===== src/rtl/sm83_alu_pkg.sv =====
// sm83_alu_pkg: shared operation encoding, flag layout and op-class helpers for the SM83 ALU.
package sm83_alu_pkg;

    typedef enum logic [2:0] {
        OP_ADD, OP_ADC, OP_SUB, OP_SBC, OP_AND, OP_XOR, OP_OR, OP_CP
    } alu_op_t;

    typedef struct packed {
        logic z;
        logic n;
        logic h;
        logic c;
    } alu_flags_t;

    function automatic logic op_is_sub(alu_op_t op);
        return op inside {OP_SUB, OP_SBC, OP_CP};
    endfunction

    function automatic logic op_is_logic(alu_op_t op);
        return op inside {OP_AND, OP_XOR, OP_OR};
    endfunction

endpackage


===== src/rtl/sm83_alu_slice.sv =====
// sm83_alu_slice: combinational ripple slice; subtraction is A + ~B + carry.
module sm83_alu_slice
    import sm83_alu_pkg::*;
#(
    parameter int SLICE_WIDTH = 4
) (
    input  logic [SLICE_WIDTH-1:0] a,
    input  logic [SLICE_WIDTH-1:0] b,
    input  logic                   c_in,
    input  alu_op_t                op,
    output logic [SLICE_WIDTH-1:0] r,
    output logic                   c_out
);

    logic [SLICE_WIDTH-1:0] bb, g, p;
    logic [SLICE_WIDTH:0]   c;

    assign bb   = op_is_sub(op) ? ~b : b;
    assign g    = a & bb;
    assign p    = a ^ bb;
    assign c[0] = c_in;

    for (genvar i = 0; i < SLICE_WIDTH; i++) begin : g_chain
        assign c[i+1] = g[i] | (p[i] & c[i]);
    end

    always_comb begin
        r = op == OP_AND ? a & b :
            op == OP_XOR ? a ^ b :
            op == OP_OR  ? a | b : p ^ c[SLICE_WIDTH-1:0];
    end

    assign c_out = op_is_logic(op) ? 1'b0 : c[SLICE_WIDTH];

endmodule


===== src/rtl/sm83_alu_seq.sv =====
// sm83_alu_seq: word-wide SM83 ALU evaluated one slice per clock, LSB first,
// with valid/ready handshakes on both sides.
module sm83_alu_seq
    import sm83_alu_pkg::*;
#(
    parameter int SLICE_WIDTH = 4,
    parameter int NUM_SLICES  = 2
) (
    input  logic                              clk,
    input  logic                              reset,
    input  logic                              in_valid,
    output logic                              in_ready,
    input  logic [2:0]                        op,
    input  logic [SLICE_WIDTH*NUM_SLICES-1:0] a,
    input  logic [SLICE_WIDTH*NUM_SLICES-1:0] b,
    input  logic                              carry_in,
    output logic                              out_valid,
    input  logic                              out_ready,
    output logic [SLICE_WIDTH*NUM_SLICES-1:0] result,
    output logic [3:0]                        flags
);

    localparam int WS = SLICE_WIDTH * NUM_SLICES;
    localparam int IW = NUM_SLICES > 1 ? $clog2(NUM_SLICES) : 1;
    localparam logic [IW-1:0] LAST = IW'(NUM_SLICES - 1);

    typedef enum logic [1:0] {IDLE, RUN, DONE} state_t;

    state_t                 state, state_n;
    alu_op_t                op_in, op_q;
    logic [WS-1:0]          a_q, b_q, res_q, res_n;
    logic [IW-1:0]          idx;
    logic [SLICE_WIDTH-1:0] s_r;
    logic                   s_c, carry_q, h_raw, h_now, accept;
    alu_flags_t             flags_q, flags_n;

    assign op_in     = alu_op_t'(op);
    assign in_ready  = state == IDLE;
    assign out_valid = state == DONE;
    assign accept    = in_valid && in_ready;

    always_ff @(posedge clk) begin
        if (reset) state <= IDLE;
        else       state <= state_n;
    end

    always_comb begin
        state_n = state;
        if (state == IDLE && accept)         state_n = RUN;
        if (state == RUN && idx == LAST)     state_n = DONE;
        if (state == DONE && out_ready)      state_n = IDLE;
    end

    sm83_alu_slice #(.SLICE_WIDTH(SLICE_WIDTH)) u_slice (
        .a     (a_q[idx*SLICE_WIDTH +: SLICE_WIDTH]),
        .b     (b_q[idx*SLICE_WIDTH +: SLICE_WIDTH]),
        .c_in  (carry_q),
        .op    (op_q),
        .r     (s_r),
        .c_out (s_c)
    );

    // Flags are formed from the word as it will look after the final slice is written.
    always_comb begin
        res_n                                = res_q;
        res_n[idx*SLICE_WIDTH +: SLICE_WIDTH] = s_r;
        h_now     = idx == '0 ? s_c : h_raw;
        flags_n.z = res_n == '0;
        flags_n.n = op_is_sub(op_q);
        flags_n.h = op_is_sub(op_q) ? !h_now : op_is_logic(op_q) ? op_q == OP_AND : h_now;
        flags_n.c = op_is_sub(op_q) ? !s_c : s_c;
    end

    always_ff @(posedge clk) begin
        if (reset) begin
            a_q     <= '0;
            b_q     <= '0;
            op_q    <= OP_ADD;
            res_q   <= '0;
            carry_q <= 1'b0;
            h_raw   <= 1'b0;
            idx     <= '0;
            flags_q <= '0;
        end else if (accept) begin
            a_q     <= a;
            b_q     <= b;
            op_q    <= op_in;
            idx     <= '0;
            carry_q <= op_in == OP_ADC ? carry_in : op_in == OP_SBC ? !carry_in : op_is_sub(op_in);
        end else if (state == RUN) begin
            res_q   <= res_n;
            carry_q <= s_c;
            h_raw   <= h_now;
            idx     <= idx == LAST ? '0 : idx + 1'b1;
            if (idx == LAST) flags_q <= flags_n;
        end
    end

    // CP keeps A as its visible result; the difference only feeds the flags.
    assign result = op_q == OP_CP ? a_q : res_q;
    assign flags  = flags_q;

endmodule


===== config.mk =====
export PLATFORM = asap7
export DESIGN_NAME = sm83_alu_seq
export DESIGN_NICKNAME = d
export VERILOG_FILES = /design/src/rtl/sm83_alu_pkg.sv /design/src/rtl/sm83_alu_slice.sv /design/src/rtl/sm83_alu_seq.sv
export SDC_FILE = /design/constraint.sdc
export NUM_CORES = 1
export LEC_CHECK = 0
export BUFFER_PORTS_ARGS = -buffer_cell BUFx4_ASAP7_75t_R
export CORE_ASPECT_RATIO = 0.6
export CORE_MARGIN = 0.5
export CORE_UTILIZATION = 55
export CORNER = BC
export DETAILED_ROUTE_END_ITERATION = 8
export PLACE_DENSITY = 0.79
export SLEW_MARGIN = 20
export SYNTH_ARGS = -nofsm -noshare
export SYNTH_HDL_FRONTEND = slang
export SYNTH_HIERARCHICAL = 1
export SYNTH_MINIMUM_KEEP_SIZE = 0
export SYNTH_SLANG_ARGS = --single-unit

===== constraint.sdc =====
# times in ps, capacitances in fF
create_clock -name clk -period 510 [get_ports clk]
set_clock_uncertainty 5 [all_clocks]
set_input_delay 102 -clock clk [delete_from_list [all_inputs] [get_ports clk]]
set_output_delay 102 -clock clk [all_outputs]
set_load 2 [all_outputs]

==> results of run 1 <==
metal layers:
| metal | vias up | global-route usage |
|---|---|---|
| M7 | - | 0 |
| M6 | 0 | 0 |
| M5 | 0 | 0.0197 |
| M4 | 19 | 0.0390 |
| M3 | 155 | 0.167 |
| M2 | 1160 | 0.268 |
| M1 | 887 | - |
cell type report:
class | count | area (µm²)
Clock inverter | 1 | 0.102
Sequential cell | 36 | 10.5
Tap cell | 42 | 1.22
Clock buffer | 7 | 0.831
Inverter | 28 | 1.30
Multi-Input combinational cell | 164 | 17.6
Fill cell | 287 | 18.9
Timing Repair Buffer | 40 | 4.04
report_power, final:
part | total, mW | internal (mW) | switching (mW) | leakage [nW]
clock | 0.0810 | 0.0415 | 0.0395 | 0.756
combinational | 0.118 | 0.0629 | 0.0548 | 16.5
sequential | 0.128 | 0.119 | 0.00925 | 5.83
metrics by stage:
| stage | cell area (µm²) | cells | utilization | power, mW |
|---|---|---|---|---|
| finish | 35.6 | 318 | 0.654 | 0.327 |
| detailed placement | 34.7 | 310 | 0.636 | 0.250 |
| global placement | 34.7 | 310 | 0.636 | 0.250 |
| global route | 35.6 | 318 | 0.654 | 0.336 |
| CTS | 35.6 | 318 | 0.654 | 0.327 |
| floorplan | 30.8 | 243 | - | 0.229 |
Yosys cell counts:
cell type   n  area [µm²]
AND2x2     19        1.66
AND3x1      5       0.437
AO21x1      7       0.612
AO221x1     1       0.146
AO32x1      1       0.117
AOI211x1    2       0.350
AOI21x1    16        1.87
AOI221x1    1       0.204
BUFx2       7       0.510
BUFx3       4       0.350
BUFx4f      1       0.117
BUFx6f      3       0.437
DFFHQNx1   36        10.5
FAx1        4       0.816
INVx1      24        1.05
INVx2       3       0.175
INVx3       1      0.0729
MAJx2       4       0.525
NAND2x1    34        2.97
NOR2x1      6       0.525
NOR3x1      1       0.160
OA211x2    37        4.32
OA21x2      8       0.816
OAI21x1     1       0.117
OAI22x1     1       0.146
OR2x2       1      0.0875
OR3x1       7       0.612
OR4x1       1       0.102
OR5x1       2       0.233
XNOR2x2     3       0.481
XOR2x2      2       0.321
worst reg2reg max path, delay by kind of cell, from the launching register on:
| kind | cells | stage delay (ps) |
|---|---|---|
| adders and majority gates | 4 | 102 |
| AOI/OAI and AO/OA | 4 | 90 |
| xor gates and xnor gates | 1 | 24 |
| and+or+nand+nor | 2 | 44 |
| buffers and inverters | 4 | 73 |
| DFF | 1 | 48 |
worst max-delay path by stage:
stage,startpoint,to,cells after the start
global placement,op_q[2],flags[3],15
detailed placement,op_q[2],flags[3],15
floorplan,op_q[2],flags[3],15
CTS,op_q[2],flags[3],15
global route,op_q[2],flags[3],15
finish,op_q[2],flags[3],15
sequential cells by signal, summed over array words and instances (netlist names):
signal,flops
flags,4
res_q,8
carry_q,1
a_q,8
op_q,3
b_q,8
h_raw,1
idx,1
state,2
cell families (layout without fill, tap and decap cells):
family          after synthesis  in the layout
buf+inv                      43             76
flops                        36             36
simple gates                 76             76
compound gates               75             75
xor+xnor                      5              5
fa+ha+maj                     8              8
==> metrics.yaml, run 1 <==
run_status:
  status: "finished, final reports clean"
grt:
  grt_max_degree: 40
  grt_pass1_wl_um: 906
  grt_pass1_vias: 2008
  gr-total-overflow: 0
  grt_usage: 0.101
cts:
  cts_tree: "built"
  clock_latency_ps: 40
  postCtsResizedCells: 0
  cts.clk_slew.worst_paths_ps: 26
  cts.sinks: 36
  cts_max_level: 2
  cts_setup_buffers: 0
  cts_root_buf: "BUFx2"
  cts_buffers: 5
  clock_path_buffers: 2
  postCtsHoldBufs: 0
final_layout:
  area_growth_pct: 15.5
  drive_gt1_frac: 0.457
  most-common-layout-cells: "OA211x2, BUFx4, DFFHQNx1"
  final_nets: 303
  antennaDiodeCount: 0
logic_synthesis:
  netlist_area_um2: 30.8
  synth_warnings: 33
  synth_seq_cells: 36
  synth_comb_area_leader: "compound AO/OA/AOI/OAI gates"
  yosysSeqAreaShare: 0.340
  yosysUniqueCellTypes: 31
  synth_xor_area_frac: 0.0260
  syn_nets: 271
  synthAdderAreaFrac: 0.0435
  synth-compound-area-share: 0.282
  synth_cells: 243
  avgSynthCellArea_um2: 0.127
  synth_simple_gate_area_frac: 0.220
placement:
  pre_cts_ws_ps: 119
  place.gp.congestion: 0.524
  io_buffers: 37
  hpwl_um: 405
route:
  first_pass_iters: 4
  routed_wirelength_um: 539
  routed-wl-m3_um: 221
  ant_nets: 0
  drc_errors: 0
  routedWlPerCell_um: 1.69
  drtIter0Drc: 80
  num_vias: 2221
  drt-m2-wl_um: 242
  routed.top_layer: "M5"
  wl_m4_um: 67
  viasPerCell: 6.98
worst_setup_path:
  r2r_slack_ps: 118
  crit_buf_inv: 4
  critPathLaunchType: "flop"
  path_cells: "INVx1 -> INVx2 -> OA21x2 -> XNOR2x2 -> FAx1 -> FAx1 -> INVx1 -> FAx1 -> FAx1 -> AO21x1 -> OA211x2 -> OR4x1 -> INVx1 -> AND3x1 -> OA21x2"
  r2r_end: "flags[3]"
  r2r_cells: 15
  cp-end-kind: "flop"
  critPathMostFrequentCell: "FAx1"
  r2r_start: "op_q[2]"
  critPathMaxFanout: 10
  crit_arrival_ps: 419
  crit_family: "adder cells"
  crit_type: "flop to flop"
  cp_slowest_stage_delay_ps: 48
  cpMaxStageDelayCell: "DFFHQNx1"
  cp_data_required_time_ps: 537
sta:
  worst_slew_pin_slew_ps: 242
  rsz0062_at_grt: "no"
  worst_hold_slack_ps: 42.1
  hold_viol_final: 0
  setup_viol: 0
  tns_ps: 0
  postLayoutSetupSlackWorst_ps: 118
  fmax_mhz: 2550
  maxSlewViolCount: 0
  layout_min_cycle_time_ps: 392
  fin_crit_sh: 0.768
  slew-limit-headroom: 0.243
floorplanning:
  die_area_um2: 72.5
  rows: 21
  start_util: 0.566
  die_w_um: 10.7
  die-height_um: 6.80
  ios: 38
  core-area_um2: 54.5
power_and_ir_drop:
  ir_drop_uv: 3220
  leakage_nw: 23.1
  p_per_area_nw_per_um2: 9180
hold_path:
  min_to: "carry_q"
  hp-class: "flop to flop"
  hp-start: "carry_q"
  min_delay_path_depth: 3
run:
  drv_cap: 0
Power figures use the tool's default switching activity.
==> run 2: changes to the inputs <==
--- a/config.mk
+++ b/config.mk
@@ -5,13 +5,14 @@
 export SDC_FILE = /design/constraint.sdc
 export NUM_CORES = 1
 export LEC_CHECK = 0
+export ABC_AREA = 1
 export BUFFER_PORTS_ARGS = -buffer_cell BUFx4_ASAP7_75t_R
 export CORE_ASPECT_RATIO = 0.6
 export CORE_MARGIN = 0.5
-export CORE_UTILIZATION = 55
+export CORE_UTILIZATION = 52
 export CORNER = BC
 export DETAILED_ROUTE_END_ITERATION = 8
-export PLACE_DENSITY = 0.79
+export PLACE_DENSITY = 0.78
 export SLEW_MARGIN = 20
 export SYNTH_ARGS = -nofsm -noshare
 export SYNTH_HDL_FRONTEND = slang
==> constraint.sdc (replaced) <==
# times in ps, capacitances in fF
create_clock -name clk -period 345 [get_ports clk]
set_clock_uncertainty 5 [all_clocks]
set_input_delay 69 -clock clk [delete_from_list [all_inputs] [get_ports clk]]
set_output_delay 69 -clock clk [all_outputs]
set_load 2 [all_outputs]
==> run 2 against run 1 <==
  * First-iteration DRC count fell by 61%
  * Non-clock buffer count rose by 5
  * Die area rose by 15%
  * Combinational power up 69%
  * Via count grew 4.3%
  * Worst hold slack worse by 10 ps
  * Sequential share of layout area is 2.9 points lower
  * Synthesized cell count grew 12%
  * Area after synthesis up 11%
  * Global-route usage down 0.63 points
==> metrics.yaml, run 2 <==
run_status:
  status: "finished, final reports clean"
final_layout:
  area_growth_pct: 16.0
  multiInputGateArea_um2: 20.3
  drive_gt1_frac: 0.352
  final_util: 0.615
  seq_area_um2: 10.5
  stdcell_area_um2: 39.6
  antennaDiodeCount: 0
  final_nets: 337
  reg_top3: "a_q (8), b_q (8), res_q (8)"
  layout_commonest_cell: "AOI21x1"
  fin_cells: 356
  fillers: 358
  most-common-layout-cells: "AOI21x1, BUFx4, DFFHQNx1"
route:
  routed-wl-m3_um: 247
  num_vias: 2317
  first_pass_iters: 2
  drc_errors: 0
  drt-m2-wl_um: 272
  drtIter0Drc: 31
  wl_m4_um: 58
  routed_wirelength_um: 588
  routed.top_layer: "M5"
  routedWlPerCell_um: 1.65
  viasPerCell: 6.51
  ant_nets: 0
sta:
  worst_slew_pin_slew_ps: 102
  fmax_mhz: 3030
  fin_crit_sh: 0.957
  hold_viol_final: 0
  worst_hold_slack_ps: 31.7
  layout_min_cycle_time_ps: 330
  rsz0062_at_grt: "no"
  tns_ps: 0
  setup_viol: 0
  maxSlewViolCount: 0
  postLayoutSetupSlackWorst_ps: 14.8
  slew-limit-headroom: 0.682
cts:
  cts_buffers: 5
  cts_tree: "built"
  cts.sinks: 36
  clock_path_buffers: 2
  postCtsHoldBufs: 0
  cts_max_level: 2
  cts.clk_slew.worst_paths_ps: 25
  cts_root_buf: "BUFx2"
  clock_latency_ps: 39
logic_synthesis:
  synth_simple_gate_area_frac: 0.197
  synthMostInstantiatedCell: "AOI21x1"
  synth_top_area_cell: "DFFHQNx1"
  avgSynthCellArea_um2: 0.126
  synth_cells: 271
  synthFlopType: "DFFHQNx1"
  synth_warnings: 33
  synthTopCellsByArea: "DFFHQNx1, AOI21x1, OAI21x1"
  netlist_area_um2: 34.1
  synth_seq_cells: 36
  synthArstFlopShare: 0
  synth_xor_area_frac: 0.0235
  syn_nets: 299
  synth_comb_area_leader: "compound AO/OA/AOI/OAI gates"
  synth_common_cells: "AOI21x1, DFFHQNx1, INVx1, AO21x1, NOR2x1"
  synthAdderAreaFrac: 0.0239
  yosysSeqAreaShare: 0.308
  synth_top_cell_area_share: 0.308
  synth-compound-area-share: 0.351
  yosysUniqueCellTypes: 30
placement:
  io_buffers: 37
  pre_cts_ws_ps: 10.9
  place.gp.congestion: 0.577
  hpwl_um: 472
  placed_area_um2: 38.5
  dp.cells: 347
worst_setup_path:
  cp-end-kind: "flop"
  cp_slowest_stage_delay_ps: 49
  crit_type: "flop to flop"
  critPathLaunchType: "flop"
  critPathMaxFanout: 20
  cp_data_required_time_ps: 371
  cpMaxStageDelayCell: "DFFHQNx2"
  crit_arrival_ps: 356
  critPathMostFrequentCell: "FAx1"
  path_cells: "BUFx6f -> NOR2x1 -> AO21x1 -> INVx1 -> FAx1 -> FAx1 -> INVx1 -> FAx1 -> FAx1 -> OA21x2 -> AOI21x1 -> AOI21x1 -> OR3x1 -> NOR2x1 -> NAND2x1 -> AOI21x1"
floorplanning:
  die_w_um: 11.5
  die-height_um: 7.27
  die_area_um2: 83.3
  start_util: 0.530
  core-area_um2: 64.4
  rows: 23
  ios: 38
grt:
  grt_pass1_vias: 2115
  grt_pass1_wl_um: 978
  grt_usage: 0.0943
  grt_max_degree: 42
  gr-total-overflow: 0
power_and_ir_drop:
  combPwrFrac: 0.385
  ir_drop_uv: 7000
  power_switching_mw: 0.179
  pwr-share-seq: 0.372
  p_int_mw: 0.337
  p_per_area_nw_per_um2: 13000
  clkPwrFrac: 0.243
  switching_share: 0.347
  leakage_nw: 24.3
  finalPower_mw: 0.516
hold_path:
  hp-class: "flop to flop"
run:
  drv_cap: 0
## run 2: per-layer routing
| metal | track usage | vias up |
|---|---|---|
| M7 | 0 | - |
| M6 | 0 | 0 |
| M5 | 0.0183 | 0 |
| M4 | 0.0407 | 22 |
| M3 | 0.159 | 127 |
| M2 | 0.243 | 1217 |
| M1 | - | 951 |
## run 2: critical path, delay by kind of cell (launching register included)
family	cells	cell delay, ps
buffers and inverters	3	46
adder cells (fa/ha/maj)	4	96
AO/OA/AOI/OAI	5	68
AND/OR/NAND/NOR	4	54
flip-flops	1	49
## run 2: area by class of cell
cell class / instances / share of cell area
Sequential cell: 36 / 0.266
Timing Repair Buffer: 45 / 0.116
Tap cell: 46 / 0.0339
Multi-Input combinational cell: 186 / 0.513
Inverter: 35 / 0.0464
Clock buffer: 8 / 0.0250
## run 2: final timing paths
kind | cells past startpoint | slack [ps] | startpoint | endpoint
max | 16 | 15 | idx | flags[3]
max reg2reg | 16 | 15 | idx | flags[3]
min reg2reg | 1 | 32 | a_q[0] | a_q[0]
min | 1 | 32 | a_q[0] | a_q[0]
## run 2: repair_timing
item,CTS,global route
setup buffers,0,1
endpoints found under the setup margin,0,1
gates resized for setup,0,0
## run 2: cells by family after synthesis
kind of cell	after synthesis
xor+xnor	5
compound gates	110
flops	36
simple gates	67
buf+inv	49
fa+ha+maj	4
## run 2: power groups by stage
stage	Sequential, mW	Combinational [mW]	Clock, mW
6_report	0.192	0.199	0.125
5_1_grt	0.193	0.207	0.131
4_1_cts	0.192	0.198	0.126
3_5_place_dp	0.198	0.198	0
3_3_place_gp	0.198	0.196	0
2_1_floorplan	0.196	0.163	0
==> run 3: changes to the inputs <==
--- a/config.mk
+++ b/config.mk
@@ -9,10 +9,9 @@
 export BUFFER_PORTS_ARGS = -buffer_cell BUFx4_ASAP7_75t_R
 export CORE_ASPECT_RATIO = 0.6
 export CORE_MARGIN = 0.5
-export CORE_UTILIZATION = 52
+export CORE_UTILIZATION = 34
 export CORNER = BC
 export DETAILED_ROUTE_END_ITERATION = 8
-export PLACE_DENSITY = 0.78
 export SLEW_MARGIN = 20
 export SYNTH_ARGS = -nofsm -noshare
 export SYNTH_HDL_FRONTEND = slang
==> run 3 against run 2 <==
  * Routed wire length is 9.5% higher
  * Clock power is 12% higher
  * Global-route usage is 2.4 points lower
  * Critical endpoint unchanged
  * Die area is 46% higher
  * Largest power group unchanged
  * Maximum frequency is 0.14% higher
==> metrics.yaml, run 3 (same netlist as run 2, synthesis figures left out) <==
sta:
  rsz0062_at_grt: "no"
  maxSlewViolCount: 0
  setup_viol: 0
  layout_min_cycle_time_ps: 330
  slew-limit-headroom: 0.634
  hold_viol_final: 0
  fmax_mhz: 3030
  tns_ps: 0
  fin_crit_sh: 0.956
  postLayoutSetupSlackWorst_ps: 15.3
  worst_slew_pin_slew_ps: 117
worst_setup_path:
  cp-end-kind: "flop"
  path_cells: "INVx3 -> INVx4 -> AO21x1 -> XOR2x2 -> FAx1 -> FAx1 -> INVx1 -> FAx1 -> FAx1 -> OA21x2 -> AOI21x1 -> AOI21x1 -> OR3x1 -> NOR2x1 -> NAND2x1 -> AOI21x1"
  critPathLaunchType: "flop"
  critPathMaxFanout: 4
  cp_slowest_stage_delay_ps: 47
  cpMaxStageDelayCell: "DFFHQNx1"
  r2r_cells: 16
  crit_arrival_ps: 358
  critPathMostFrequentCell: "FAx1"
  crit_type: "flop to flop"
  cp_data_required_time_ps: 374
cts:
  cts.sinks: 36
  clock_path_buffers: 2
  cts_root_buf: "BUFx4"
  cts.clk_slew.worst_paths_ps: 18
  clock_latency_ps: 42
  cts_buffers: 5
  cts_tree: "built"
  cts_max_level: 2
  postCtsResizedCells: 0
grt:
  grt_max_degree: 23
  grt_pass1_vias: 2206
  grt_usage: 0.0702
  gr-total-overflow: 0
  grt_pass1_wl_um: 1070
placement:
  hpwl_um: 527
  place.gp.congestion: 0.528
  io_buffers: 37
  placed_area_um2: 38.9
  pre_cts_ws_ps: 9.84
  dp.cells: 359
floorplanning:
  ios: 38
  die_w_um: 13.9
  rows: 28
  die-height_um: 8.76
  die_area_um2: 122
  core-area_um2: 97.2
  start_util: 0.351
route:
  drtIter0Drc: 39
  routedWlPerCell_um: 1.75
  first_pass_iters: 2
  routed_wirelength_um: 644
  viasPerCell: 6.39
  ant_nets: 0
  drc_errors: 0
  num_vias: 2352
final_layout:
  reg_top3: "a_q (8), b_q (8), res_q (8)"
  area_growth_pct: 17.5
  drive_gt1_frac: 0.356
  final_nets: 339
  fin_cells: 368
  layout_commonest_cell: "AOI21x1"
  most-common-layout-cells: "AOI21x1, BUFx4, DFFHQNx1"
  antennaDiodeCount: 0
  stdcell_area_um2: 40.1
hold_path:
  min_delay_path_depth: 1
  hp-class: "flop to flop"
run:
  drv_cap: 0
power_and_ir_drop:
  ir_drop_uv: 2790
  leakage_nw: 24.5
  p_per_area_nw_per_um2: 13300
run_status:
  status: "finished, final reports clean"
[run 3: report_power, final]
group	switching (mW)	internal [mW]
Combinational	0.106	0.0923
Clock	0.0566	0.0838
Sequential	0.0158	0.177
[run 3: final timing paths]
kind	startpoint	endpoint	slack (ps)
worst max-delay path	op_q[1]	flags[3]	15
worst min-delay path	res_q[6]	res_q[6]	31
worst max register to register	op_q[1]	flags[3]	15
worst min register to register	res_q[6]	res_q[6]	31
[run 3: through the flow]
stage          total power, mW  hold WS [ps]  utilization
2_1_floorplan            0.359          30.1            -
3_3_place_gp             0.396          31.1        0.400
3_5_place_dp             0.397          31.6        0.400
4_1_cts                  0.534          31.8        0.412
5_1_grt                  0.548          32.8        0.413
6_report                 0.531          31.4        0.413
[run 3: metal layers]
metal,up-vias,wire length [µm],track usage,share of wire
M3,117,239,0.105,0.37
M7,-,0,0,0
M1,955,-,-,-
M4,24,52,0.0280,0.081
M6,0,0,0,0
M5,0,10,0.00984,0.016
M2,1256,341,0.202,0.53
[run 3: area by class of cell]
type / count / area, µm²
well taps: 56 / 1.63
fillers: 506 / 57.1
flip-flops and latches: 36 / 10.5
inverters: 35 / 1.84
repair buffers: 47 / 4.65
multi-input cells: 186 / 20.3
clock buffers: 8 / 1.14
[run 3: what timing repair did]
action                     CTS  global route
setup endpoints to repair    0             1
setup buffers                0             1
hold buffers                 0             0
[run 3: worst max-delay path, delay by kind of cell, from the launching register on]
family,cells,cell delay (ps)
XOR/XNOR,1,26
flip-flops,1,47
adder cells (fa/ha/maj),4,96
buffers and inverters,3,38
AND/OR/NAND/NOR,3,40
AO/OA/AOI/OAI,5,67
